[config.mk]
export PLATFORM = asap7
export DESIGN_NAME = reg_writeback_queue_flat
export DESIGN_NICKNAME = d
export VERILOG_FILES = /design/src/rtl/reg_writeback_queue_if.sv /design/src/rtl/reg_writeback_queue.sv /design/src/flat_wrapper.sv
export SDC_FILE = /design/constraint.sdc
export NUM_CORES = 1
export LEC_CHECK = 0
export ABC_CLOCK_PERIOD_IN_PS = 490
export BUFFER_PORTS_ARGS = -buffer_cell BUFx4_ASAP7_75t_R
export CORE_ASPECT_RATIO = 0.5
export CORE_MARGIN = 2.5
export CORE_UTILIZATION = 59
export CORNER = TC
export CTS_CLUSTER_DIAMETER = 8
export CTS_CLUSTER_SIZE = 40
export DETAILED_ROUTE_END_ITERATION = 10
export PLACE_DENSITY = 0.81
export SYNTH_ARGS = -nofsm -noshare
export SYNTH_HDL_FRONTEND = slang
export SYNTH_SLANG_ARGS = --single-unit
[constraint.sdc]
# times in ps, capacitances in fF
create_clock -name clk -period 490 [get_ports clk]
set_input_delay 49 -clock clk [delete_from_list [all_inputs] [get_ports clk]]
set_output_delay 49 -clock clk [all_outputs]
set_load 2 [all_outputs]
[src/rtl/reg_writeback_queue_if.sv]
// Producer and register-file handshake bundle for the writeback queue.
// The producer side drives in_*/wb_ready; the queue drives in_ready/wb_*.
interface reg_writeback_queue_if #(
  parameter int DW = 64
);
  logic          in_valid;
  logic          in_ready;
  logic [5:0]    in_opcode;
  logic [4:0]    in_rd;
  logic [DW-1:0] in_data;
  logic          wb_valid;
  logic          wb_ready;
  logic [4:0]    wb_rd;
  logic [DW-1:0] wb_data;

  modport master (
    output in_valid, in_opcode, in_rd, in_data, wb_ready,
    input  in_ready, wb_valid, wb_rd, wb_data
  );

  modport slave (
    input  in_valid, in_opcode, in_rd, in_data, wb_ready,
    output in_ready, wb_valid, wb_rd, wb_data
  );
endinterface

[src/rtl/reg_writeback_queue.sv]
// Register-file writeback queue: formats results by opcode on entry, buffers
// them in a circular FIFO, drains one per cycle to the RF write port and
// flags read-after-write hazards against the decode source registers.
module reg_writeback_queue #(
  parameter int DEPTH = 4,
  parameter int DW    = 64
) (
  input  logic                     clk,
  input  logic                     rst_n,
  reg_writeback_queue_if.slave     bus,
  input  logic [4:0]               rs_i,
  input  logic [4:0]               rt_i,
  output logic                     hazard_rs_o,
  output logic                     hazard_rt_o,
  output logic [$clog2(DEPTH):0]   count_o,
  output logic                     drop_pulse_o
);
  localparam int AW = $clog2(DEPTH);
  localparam int CW = AW + 1;

  typedef struct packed {
    logic [4:0]    rd;
    logic [DW-1:0] data;
  } entry_t;

  entry_t            mem_q [DEPTH];
  logic [DEPTH-1:0]  valid_q, valid_d;
  logic [AW-1:0]     wr_ptr_q, wr_ptr_d, rd_ptr_q, rd_ptr_d;
  logic [CW-1:0]     count_q, count_d;
  logic              drop_q, drop_d;

  logic [DW-1:0]     fmt_data;
  logic              fmt_ok;
  logic              accept, enq, deq;
  logic [DEPTH-1:0]  hit_rs, hit_rt;

  // Opcode-driven formatting; unknown opcodes are accepted but not stored.
  always_comb begin
    fmt_data = bus.in_data;
    fmt_ok   = 1'b1;
    case (bus.in_opcode)
      6'd34:                fmt_data = {{(DW-8){1'b0}}, bus.in_data[7:0]};
      6'd40:                fmt_data = {{(DW-16){1'b0}}, bus.in_data[15:0]};
      6'd42:                fmt_data = {{(DW-16){bus.in_data[15]}}, bus.in_data[15:0]};
      6'd32:                fmt_data = {{(DW-32){1'b0}}, bus.in_data[31:0]};
      6'd14, 6'd31, 6'd58:  fmt_data = bus.in_data;
      default:              fmt_ok   = 1'b0;
    endcase
  end

  // Full blocks acceptance outright, even if the head drains this cycle.
  assign bus.in_ready = (count_q != CW'(DEPTH));
  assign bus.wb_valid = (count_q != '0);
  assign accept       = bus.in_valid && bus.in_ready;
  assign enq          = accept && fmt_ok;
  assign deq          = bus.wb_valid && bus.wb_ready;

  // Head outputs are forced to zero when empty so stale storage never shows.
  assign bus.wb_rd   = bus.wb_valid ? mem_q[rd_ptr_q].rd   : '0;
  assign bus.wb_data = bus.wb_valid ? mem_q[rd_ptr_q].data : '0;
  assign count_o     = count_q;
  assign drop_pulse_o = drop_q;

  // Next-state for pointers, occupancy, per-entry valid bits and drop flag.
  always_comb begin
    wr_ptr_d = wr_ptr_q;
    rd_ptr_d = rd_ptr_q;
    count_d  = count_q;
    valid_d  = valid_q;
    drop_d   = accept && !fmt_ok;
    if (enq) begin
      wr_ptr_d          = wr_ptr_q + AW'(1);
      valid_d[wr_ptr_q] = 1'b1;
    end
    if (deq) begin
      rd_ptr_d          = rd_ptr_q + AW'(1);
      valid_d[rd_ptr_q] = 1'b0;
    end
    case ({enq, deq})
      2'b10:   count_d = count_q + CW'(1);
      2'b01:   count_d = count_q - CW'(1);
      default: count_d = count_q;
    endcase
  end

  // Control state with synchronous reset; a request in the reset cycle is lost.
  always_ff @(posedge clk) begin
    if (!rst_n) begin
      wr_ptr_q <= '0;
      rd_ptr_q <= '0;
      count_q  <= '0;
      valid_q  <= '0;
      drop_q   <= 1'b0;
    end else begin
      wr_ptr_q <= wr_ptr_d;
      rd_ptr_q <= rd_ptr_d;
      count_q  <= count_d;
      valid_q  <= valid_d;
      drop_q   <= drop_d;
    end
  end

  // Entry payload storage; contents are qualified by valid_q, so no reset.
  always_ff @(posedge clk) begin
    if (rst_n && enq) mem_q[wr_ptr_q] <= '{rd: bus.in_rd, data: fmt_data};
  end

  // Per-entry source-register compare; the head still counts while draining.
  for (genvar i = 0; i < DEPTH; i++) begin : g_haz
    assign hit_rs[i] = valid_q[i] && (mem_q[i].rd == rs_i);
    assign hit_rt[i] = valid_q[i] && (mem_q[i].rd == rt_i);
  end

  assign hazard_rs_o = |hit_rs;
  assign hazard_rt_o = |hit_rt;
endmodule

[src/flat_wrapper.sv]
// flat-port wrapper written by rule: the top's interface ports become plain ports
module reg_writeback_queue_flat 
#(
  parameter int DEPTH = 4,
  parameter int DW    = 64
)
  (clk, rst_n, rs_i, rt_i, hazard_rs_o, hazard_rt_o, count_o, drop_pulse_o, bus_in_valid, bus_in_opcode, bus_in_rd, bus_in_data, bus_wb_ready, bus_in_ready, bus_wb_valid, bus_wb_rd, bus_wb_data);
  reg_writeback_queue_if #(.DW(DW)) bus_i ();
  input  logic clk;
  input  logic rst_n;
  input  logic [4:0] rs_i;
  input  logic [4:0] rt_i;
  output logic hazard_rs_o;
  output logic hazard_rt_o;
  output logic [$clog2(DEPTH):0] count_o;
  output logic drop_pulse_o;
  input wire logic [$bits(bus_i.in_valid)-1:0] bus_in_valid;
  input wire logic [$bits(bus_i.in_opcode)-1:0] bus_in_opcode;
  input wire logic [$bits(bus_i.in_rd)-1:0] bus_in_rd;
  input wire logic [$bits(bus_i.in_data)-1:0] bus_in_data;
  input wire logic [$bits(bus_i.wb_ready)-1:0] bus_wb_ready;
  output wire logic [$bits(bus_i.in_ready)-1:0] bus_in_ready;
  output wire logic [$bits(bus_i.wb_valid)-1:0] bus_wb_valid;
  output wire logic [$bits(bus_i.wb_rd)-1:0] bus_wb_rd;
  output wire logic [$bits(bus_i.wb_data)-1:0] bus_wb_data;
  assign bus_i.in_valid = bus_in_valid;
  assign bus_i.in_opcode = bus_in_opcode;
  assign bus_i.in_rd = bus_in_rd;
  assign bus_i.in_data = bus_in_data;
  assign bus_i.wb_ready = bus_wb_ready;
  assign bus_in_ready = bus_i.in_ready;
  assign bus_wb_valid = bus_i.wb_valid;
  assign bus_wb_rd = bus_i.wb_rd;
  assign bus_wb_data = bus_i.wb_data;
  reg_writeback_queue #(.DEPTH(DEPTH), .DW(DW)) u_core (.clk(clk), .rst_n(rst_n), .bus(bus_i), .rs_i(rs_i), .rt_i(rt_i), .hazard_rs_o(hazard_rs_o), .hazard_rt_o(hazard_rt_o), .count_o(count_o), .drop_pulse_o(drop_pulse_o));
endmodule
==> results of run 1 <==
-- flip-flops by register name, indices dropped and copies added, names as in the netlist, named ones only --
name,count
u_core.count_o,3
u_core.valid_q,4
u_core.drop_pulse_o,1
u_core.rd_ptr_q,2
u_core.wr_ptr_q,2
u_core.mem_q,276
-- cell type report --
| cell class | instances | area (sq um) |
|---|---|---|
| Inverter | 158 | 6.94 |
| Clock buffer | 14 | 4.17 |
| Timing Repair Buffer | 209 | 21.6 |
| Fill cell | 1745 | 125 |
| Sequential cell | 290 | 84.6 |
| Clock inverter | 6 | 1.74 |
| Multi-Input combinational cell | 1074 | 111 |
| Tap cell | 123 | 3.59 |
-- cell usage after synthesis, types with 15 or more instances --
| cell | number |
|---|---|
| OA21x2 | 350 |
| DFFHQNx1 | 290 |
| INVx1 | 157 |
| BUFx6f | 15 |
| BUFx3 | 16 |
| OR3x1 | 16 |
| NAND2x1 | 357 |
| XNOR2x2 | 35 |
| AO21x1 | 55 |
| OA211x2 | 141 |
| BUFx2 | 66 |
| BUFx12f | 21 |
| NAND2x2 | 62 |
-- metal layers --
| layer | vias up | GRT usage, % | share of wire, % |
|---|---|---|---|
| M3 | 666 | 19.1 | 52 |
| M6 | 0 | 0 | 0 |
| M4 | 177 | 1.69 | 6.7 |
| M2 | 7840 | 17.8 | 36 |
| M5 | 0 | 2.39 | 5.1 |
| M1 | 5645 | - | - |
| M7 | - | 0 | 0 |
-- where the power goes --
group	switching (mW)	internal (mW)	total (mW)
logic	0.374	0.605	0.978
registers	0.0840	0.812	0.896
clock network	0.262	0.202	0.464
total	0.720	1.62	2.34
-- worst max-delay path, cell delays in order (launching register included) --
cell,delay [ps]
DFFHQNx3,82
BUFx6f,42
OA211x2,82
OA21x2,27
BUFx4,27
-- logic make-up (layout without fill, tap and decap cells) --
group	after synthesis	in the layout	synth area share, %
compound gates	563	563	27.6
simple gates	476	476	21.0
flops	290	290	38.9
buf+inv	284	387	10.0
xor+xnor	35	35	2.58
-- stage by stage --
step           power, mW  instance area [sq um]  setup WS [ps]  hold WS [ps]  instances
3_5_place_dp        1.91                    227            130          65.0       1839
4_1_cts             2.36                    234           44.8          11.9       1874
2_1_floorplan       1.62                    218            206          55.8       1648
5_1_grt             2.41                    234           25.8          5.90       1874
3_3_place_gp        1.91                    227            132          63.5       1839
6_report            2.34                    234           16.1          10.9       1874
-- path summary, 6_finish.rpt --
path,from,end
max,register,bus_wb_data[37]
min,bus_in_data[7],u_core.mem_q[3][7]
max reg2reg,u_core.count_o[0],u_core.mem_q[2][45]
min reg2reg,u_core.valid_q[3],u_core.valid_q[3]
==> flow_summary.ini, run 1 <==
[logic_synthesis]
synth_top_area_share_pct = 38.9
syn_avg_cell_area_sq_um = 0.132
yosysUniqueCellTypes = 34
synth_nets = 1737
yosys_register_bits = 290
yosys-top-cells-area = DFFHQNx1, OA21x2, NAND2x1
synth_ff_type = DFFHQNx1
yosys.area.top_type = DFFHQNx1
synth_area_sq_um = 218
synthCells = 1648
synthArstFlopShare_pct = 0
ys_warn_count = 1
yosysSeqAreaShare_pct = 38.9

[timing]
slew_headroom_pct = 10.7
slew_viol_final = 0
finalCritPeriodShare_pct = 96.7
worst_slew_pin_slew_ps = 286
finalSetupViolations = 0
rsz0062_at_grt = no
period_minus_slack_ps = 474
max_freq_mhz = 2110
hold_viol = 0
final.setup.tns_ps = 0
fin_skew_ps = 6.56

[placement]
hpwl_um = 3020
place_congestion = 0.584
portBuffers = 165

[status]
status = complete, no violations

[routing]
post_drt_wl_per_cell_um = 2.33
drc = 0
firstDrtPassIters = 4
ant_nets = 0
drt_iter0_drc = 302
finalWirelength_um = 4370
wl_m3_um = 2270
vias = 14300
drt-m2-wl_um = 1580
m4_length_um = 294
viasPerCell = 7.65

[worst_hold_path]
hold_class = in -> reg
holdPathStages = 3

[worst_setup_path]
required_ps = 441
startpoint_type = register
rrSetupSlack_ps = 119
rr_worst_depth = 7
cp_data_arrival_time_ps = 425
worst_setup_path_end_kind = output pin
path_class = reg -> out
path_max_fanout = 96

[global_routing]
first_global_vias = 13600
grt_pass1_wl_um = 6850
grt.total_usage_pct = 8.54
grt_max_degree = 97
grt-ovfl-total = 0

[clock_network]
postCtsHoldBufs = 15
htreeDepth = 1
path_clk_slew_ps = 28
postCtsSetupBuffers = 0
cts_buffer_depth = 3
cts_resized = 0
clockRootBuffer = BUFx8
cts_tree = done
cts_sinks = 290
clk_latency_ps = 82
cts_made_buffers = 13

[die]
fp.coreArea_sq_um = 359
die_h_um = 18.6
start_util_pct = 60.7
rows = 49
dieArea_sq_um = 597
pin_count = 166
die_w_um = 32.2

[pwr]
ir_drop_mv = 3.84
power_density_mw_per_mm2 = 10000
p_leak_nw = 240

[job]
cap_violations = 0

[layout]
drive_above_1_share_pct = 48.2
mostFrequentLayoutCell = NAND2x1
area_growth_pct = 7.49
utilization_pct = 65.2
antenna_cells = 0
layout_common_cells = NAND2x1, OA21x2, DFFHQNx1
nNetsFinal = 1835
No activity file was read; power rests on OpenSTA's default activity.
==> run 2: changes to the inputs <==
- ABC_CLOCK_PERIOD_IN_PS: 490 -> 397
- CORE_ASPECT_RATIO: 0.5 -> default
- CORE_UTILIZATION: 59 -> 54
- PLACE_DENSITY: 0.81 -> 0.78
- clock period: 490 -> 397 ps (I/O delays scaled with it)
==> run 2 against run 1 <==
Sequential share of layout area decreased by 1.6 points; setup slack got worse by 12 ps; routed wire length increased by 0.11%.
==> flow_summary.ini, run 2 (synthesized netlist as in run 1, its figures left out) <==
[global_routing]
grt_max_degree = 74
grt-ovfl-total = 0
first_global_vias = 13300
grt_pass1_wl_um = 6790
grt.total_usage_pct = 8.11

[timing]
slew_headroom_pct = 56.3
slew_viol_final = 0
finalSetupViolations = 0
finalWorstSetupSlack_ps = 3.97
hold_viol = 0
fin_skew_ps = 8.13
max_freq_mhz = 2540
period_minus_slack_ps = 393
finalCritPeriodShare_pct = 99.0
rsz0062_at_grt = yes
worst_slew_pin_slew_ps = 140

[worst_setup_path]
reg2reg_to = u_core.mem_q[3][41]
path_class = reg -> out
startpoint_type = register
worst_setup_path_end_kind = output pin
timing.rr.start = u_core.count_o[0]
path_max_fanout = 4
cp_data_arrival_time_ps = 353
required_ps = 357
rr_worst_depth = 7
rrSetupSlack_ps = 64

[pwr]
ir_drop_mv = 3.95
internal_power_mw = 2.00
power_mw = 2.88
power_density_mw_per_mm2 = 11800
switching_share_pct = 30.4
switching_power_mw = 0.876
power_frac_comb_pct = 42.9
p_leak_nw = 256
power.share.clock_pct = 18.9
pwr-share-seq_pct = 38.2

[routing]
finalWirelength_um = 4370
vias = 14600
post_drt_wl_per_cell_um = 2.16
drc = 0
firstDrtPassIters = 4
viasPerCell = 7.24
drt_iter0_drc = 350
ant_nets = 0

[placement]
place_inst = 1876
place_ws_ps = 58.7
portBuffers = 165
hpwl_um = 2950
place_congestion = 0.536
placed_area_sq_um = 229

[worst_hold_path]
min_to = u_core.mem_q[2][54]
hold_class = in -> reg
holdPathStages = 3
hp-start = bus_in_data[54]

[die]
dieArea_sq_um = 629
die_w_um = 25.1
fp.coreArea_sq_um = 394
die_h_um = 25.1
rows = 73
pin_count = 166
start_util_pct = 55.2

[clock_network]
cts_made_buffers = 18
path_clk_slew_ps = 25
cts_tree = done
htreeDepth = 1
cts_sinks = 290
clockRootBuffer = BUFx4
clk_latency_ps = 97
cts_buffer_depth = 3

[layout]
area_growth_pct = 12.5
drive_above_1_share_pct = 51.9
antenna_cells = 0
utilization_pct = 62.1
nNetsFinal = 1950
layout_common_cells = NAND2x1, OA21x2, DFFHQNx1
mostFrequentLayoutCell = NAND2x1
fin_cells = 2019
largest_reg_flops = 276
top_register = u_core.mem_q
finalInstanceArea_sq_um = 245

[status]
status = complete, no violations

[job]
cap_violations = 0
==> run 2: cell count changes in the layout (fill, tap and decap cells not counted), sizes merged <==
cell and change:
BUF +120, CKINVDC +2
==> run 2: how the worst max path moves through the flow <==
stage,from,end,slack (ps),cells past startpoint
after global placement,bus_in_opcode[1],u_core.mem_q[3][35],61,8
final,u_core.mem_q[3][66],hazard_rs_o,4,7
after detailed placement,bus_in_opcode[1],u_core.mem_q[3][53],59,8
after floorplan,u_core.mem_q[3][66],hazard_rs_o,122,6
after global routing,u_core.mem_q[3][66],hazard_rs_o,-8,7
after CTS,u_core.mem_q[3][66],hazard_rs_o,0.2,7
==> run 2: area by class of cell <==
type                            count  area, sq um
Clock buffer                       24         4.27
Clock inverter                      8         2.13
Fill cell                        1994          149
Inverter                          158         6.95
Multi-Input combinational cell   1074          111
Sequential cell                   290         84.7
Tap cell                          146         4.26
Timing Repair Buffer              319         31.2
==> run 2: critical path, cell delays in order (launching register included) <==
cell and delay [ps]:
DFFHQNx1 70, XNOR2x2 41, OR4x1 37, OR3x1 31, OA21x2 18, OA211x2 36, INVx2 9, BUFx6f 16
==> run 2: power by group through the flow <==
| stage | logic (mW) | clock network [mW] | registers (mW) |
|---|---|---|---|
| 2_1_floorplan | 0.868 | 0 | 1.13 |
| 3_3_place_gp | 1.21 | 0 | 1.14 |
| 3_5_place_dp | 1.22 | 0 | 1.14 |
| 4_1_cts | 1.24 | 0.549 | 1.10 |
| 5_1_grt | 1.30 | 0.572 | 1.10 |
| 6_report | 1.24 | 0.545 | 1.10 |
==> run 2: what timing repair did <==
action,4_1_cts,5_1_grt
pin swaps,5,1
endpoints found under the setup margin,71,66
resized for setup,7,10
endpoints found under the hold margin,246,14
setup buffers,11,13
hold buffers,82,5
==> run 2: through the flow <==
step	hold slack, ps	TNS, ps
2_1_floorplan	46.5	0
3_3_place_gp	64.9	0
3_5_place_dp	65.2	0
4_1_cts	0.124	0
5_1_grt	1.78	-7.54
6_report	7.26	0
==> run 2: layer usage <==
layer	up-vias	GRT usage, %	wire [um]
M7	-	0	0
M6	0	0	0
M5	0	1.41	139
M4	111	2.37	449
M3	712	16.3	2070
M2	7921	19.3	1720
M1	5882	-	-
==> run 3: changes to the inputs <==
- CELL_PAD_IN_SITES_DETAIL_PLACEMENT: default -> 2
- CELL_PAD_IN_SITES_GLOBAL_PLACEMENT: default -> 2
- CORE_UTILIZATION: 54 -> 36
- PLACE_DENSITY: 0.78 -> default
- PLACE_DENSITY_LB_ADDON: default -> 0.1
==> run 3 against run 2 <==
Total power rose by 18%; fmax fell by 0.97%; critical path depth did not move; critical path type unchanged.
==> flow_summary.ini, run 3 (synthesized netlist as in run 1, its figures left out) <==
[worst_setup_path]
timing.rr.start = u_core.count_o[1]
required_ps = 357
path_max_fanout = 4
worst_setup_path_end_kind = output pin
path_class = reg -> out
slowest_delay_ps = 68
crit_path_top_delay_cell = DFFHQNx1
crit_start = u_core.mem_q[3][66]
startpoint_type = register
cp_data_arrival_time_ps = 357
path_cells = XNOR2x2 > OR4x1 > OR3x1 > OA21x2 > OA211x2 > INVx2 > BUFx6f

[timing]
holdWs_ps = 5.34
slew_viol_final = 0
finalCritPeriodShare_pct = 100
hold_viol = 0
slew_headroom_pct = 55.2
finalSetupViolations = 0
max_freq_mhz = 2520
fin_skew_ps = 11.1
period_minus_slack_ps = 397
rsz0062_at_grt = yes
worst_slew_pin_slew_ps = 143

[routing]
drc = 0
m4_length_um = 360
drt_iter0_drc = 259
wl_m3_um = 2560
firstDrtPassIters = 4
post_drt_wl_per_cell_um = 2.60
drt-m2-wl_um = 2320
ant_nets = 0
finalWirelength_um = 5420
vias = 14700
viasPerCell = 7.07

[placement]
placed_area_sq_um = 231
portBuffers = 165
hpwl_um = 3610
place_inst = 1918
place_congestion = 0.524

[die]
die_h_um = 29.6
die_w_um = 29.6
start_util_pct = 36.5
pin_count = 166
rows = 90
dieArea_sq_um = 875
fp.coreArea_sq_um = 596

[global_routing]
grt.total_usage_pct = 7.25
first_global_vias = 14500
grt_pass1_wl_um = 8120
grt-ovfl-total = 0
grt_max_degree = 70

[clock_network]
cts_buffer_depth = 3
path_clk_slew_ps = 14
cts_tree = done
htreeDepth = 1
clk_latency_ps = 100
clockRootBuffer = BUFx8
cts_made_buffers = 29
cts_sinks = 290

[layout]
drive_above_1_share_pct = 52.7
largest_reg_flops = 276
area_growth_pct = 17.6
nNetsFinal = 1970
top_register = u_core.mem_q
fin_cells = 2084
antenna_cells = 0
finalInstanceArea_sq_um = 256
mostFrequentLayoutCell = NAND2x1
layout_common_cells = NAND2x1, OA21x2, DFFHQNx1

[pwr]
ir_drop_mv = 3.93
power_density_mw_per_mm2 = 13300
p_leak_nw = 274

[worst_hold_path]
hold_class = in -> reg
hp-start = bus_in_data[31]

[job]
cap_violations = 0

[status]
status = complete, no violations
run 3: layout make-up:
| type | count | area (sq um) |
|---|---|---|
| Tap cell | 180 | 5.25 |
| Clock buffer | 32 | 9.86 |
| Multi-Input combinational cell | 1074 | 111 |
| Timing Repair Buffer | 327 | 33.3 |
| Timing Repair inverter | 1 | 0.0875 |
| Inverter | 158 | 7.01 |
| Fill cell | 3543 | 340 |
| Clock inverter | 22 | 4.17 |
| Sequential cell | 290 | 84.7 |
run 3: path summary, 6_finish.rpt:
kind	end	slack, ps	depth (start not counted)
max	hazard_rs_o	0.1	7
min	u_core.mem_q[3][31]	5	3
max reg2reg	u_core.mem_q[1][54]	55	7
min reg2reg	u_core.mem_q[2][23]	66	2
run 3: per-stage QoR:
| stage | util, % | setup TNS, ps | setup slack [ps] | power (mW) |
|---|---|---|---|---|
| after floorplan | - | 0 | 122 | 2.00 |
| after global placement | 38.7 | 0 | 60.9 | 2.38 |
| after detailed placement | 38.7 | 0 | 55.5 | 2.39 |
| after CTS | 42.4 | -10.0 | -7.02 | 3.41 |
| after global routing | 42.9 | -42.8 | -11.8 | 3.53 |
| final | 42.9 | 0 | 0.116 | 3.40 |
run 3: power by group:
part	total (mW)	internal, mW	switching, mW
clock network	0.997	0.568	0.429
logic	1.29	0.792	0.498
registers	1.12	1.01	0.101
run 3: worst max-delay path, delay by kind of cell (launching register included):
| family | cells | cell delay [ps] |
|---|---|---|
| flip-flops | 1 | 68 |
| AND/OR/NAND/NOR | 2 | 68 |
| AO/OA/AOI/OAI | 2 | 53 |
| XOR/XNOR | 1 | 42 |
| buffers and inverters | 2 | 25 |
run 3: what timing repair did:
| item | CTS | global route |
|---|---|---|
| pin swaps | 7 | 35 |
| hold endpoints to repair | 257 | 3 |
| setup buffers | 14 | 9 |
| endpoints found under the setup margin | 72 | 63 |
| hold buffers | 83 | 2 |
| gates cloned | 0 | 4 |
| resized for setup | 28 | 33 |
run 3: routing by layer:
layer,vias to the layer above,global-route usage (%)
M1,5933,-
M2,8276,16.6
M3,389,14.7
M4,126,2.32
M5,2,1.52
M6,0,0
M7,-,0
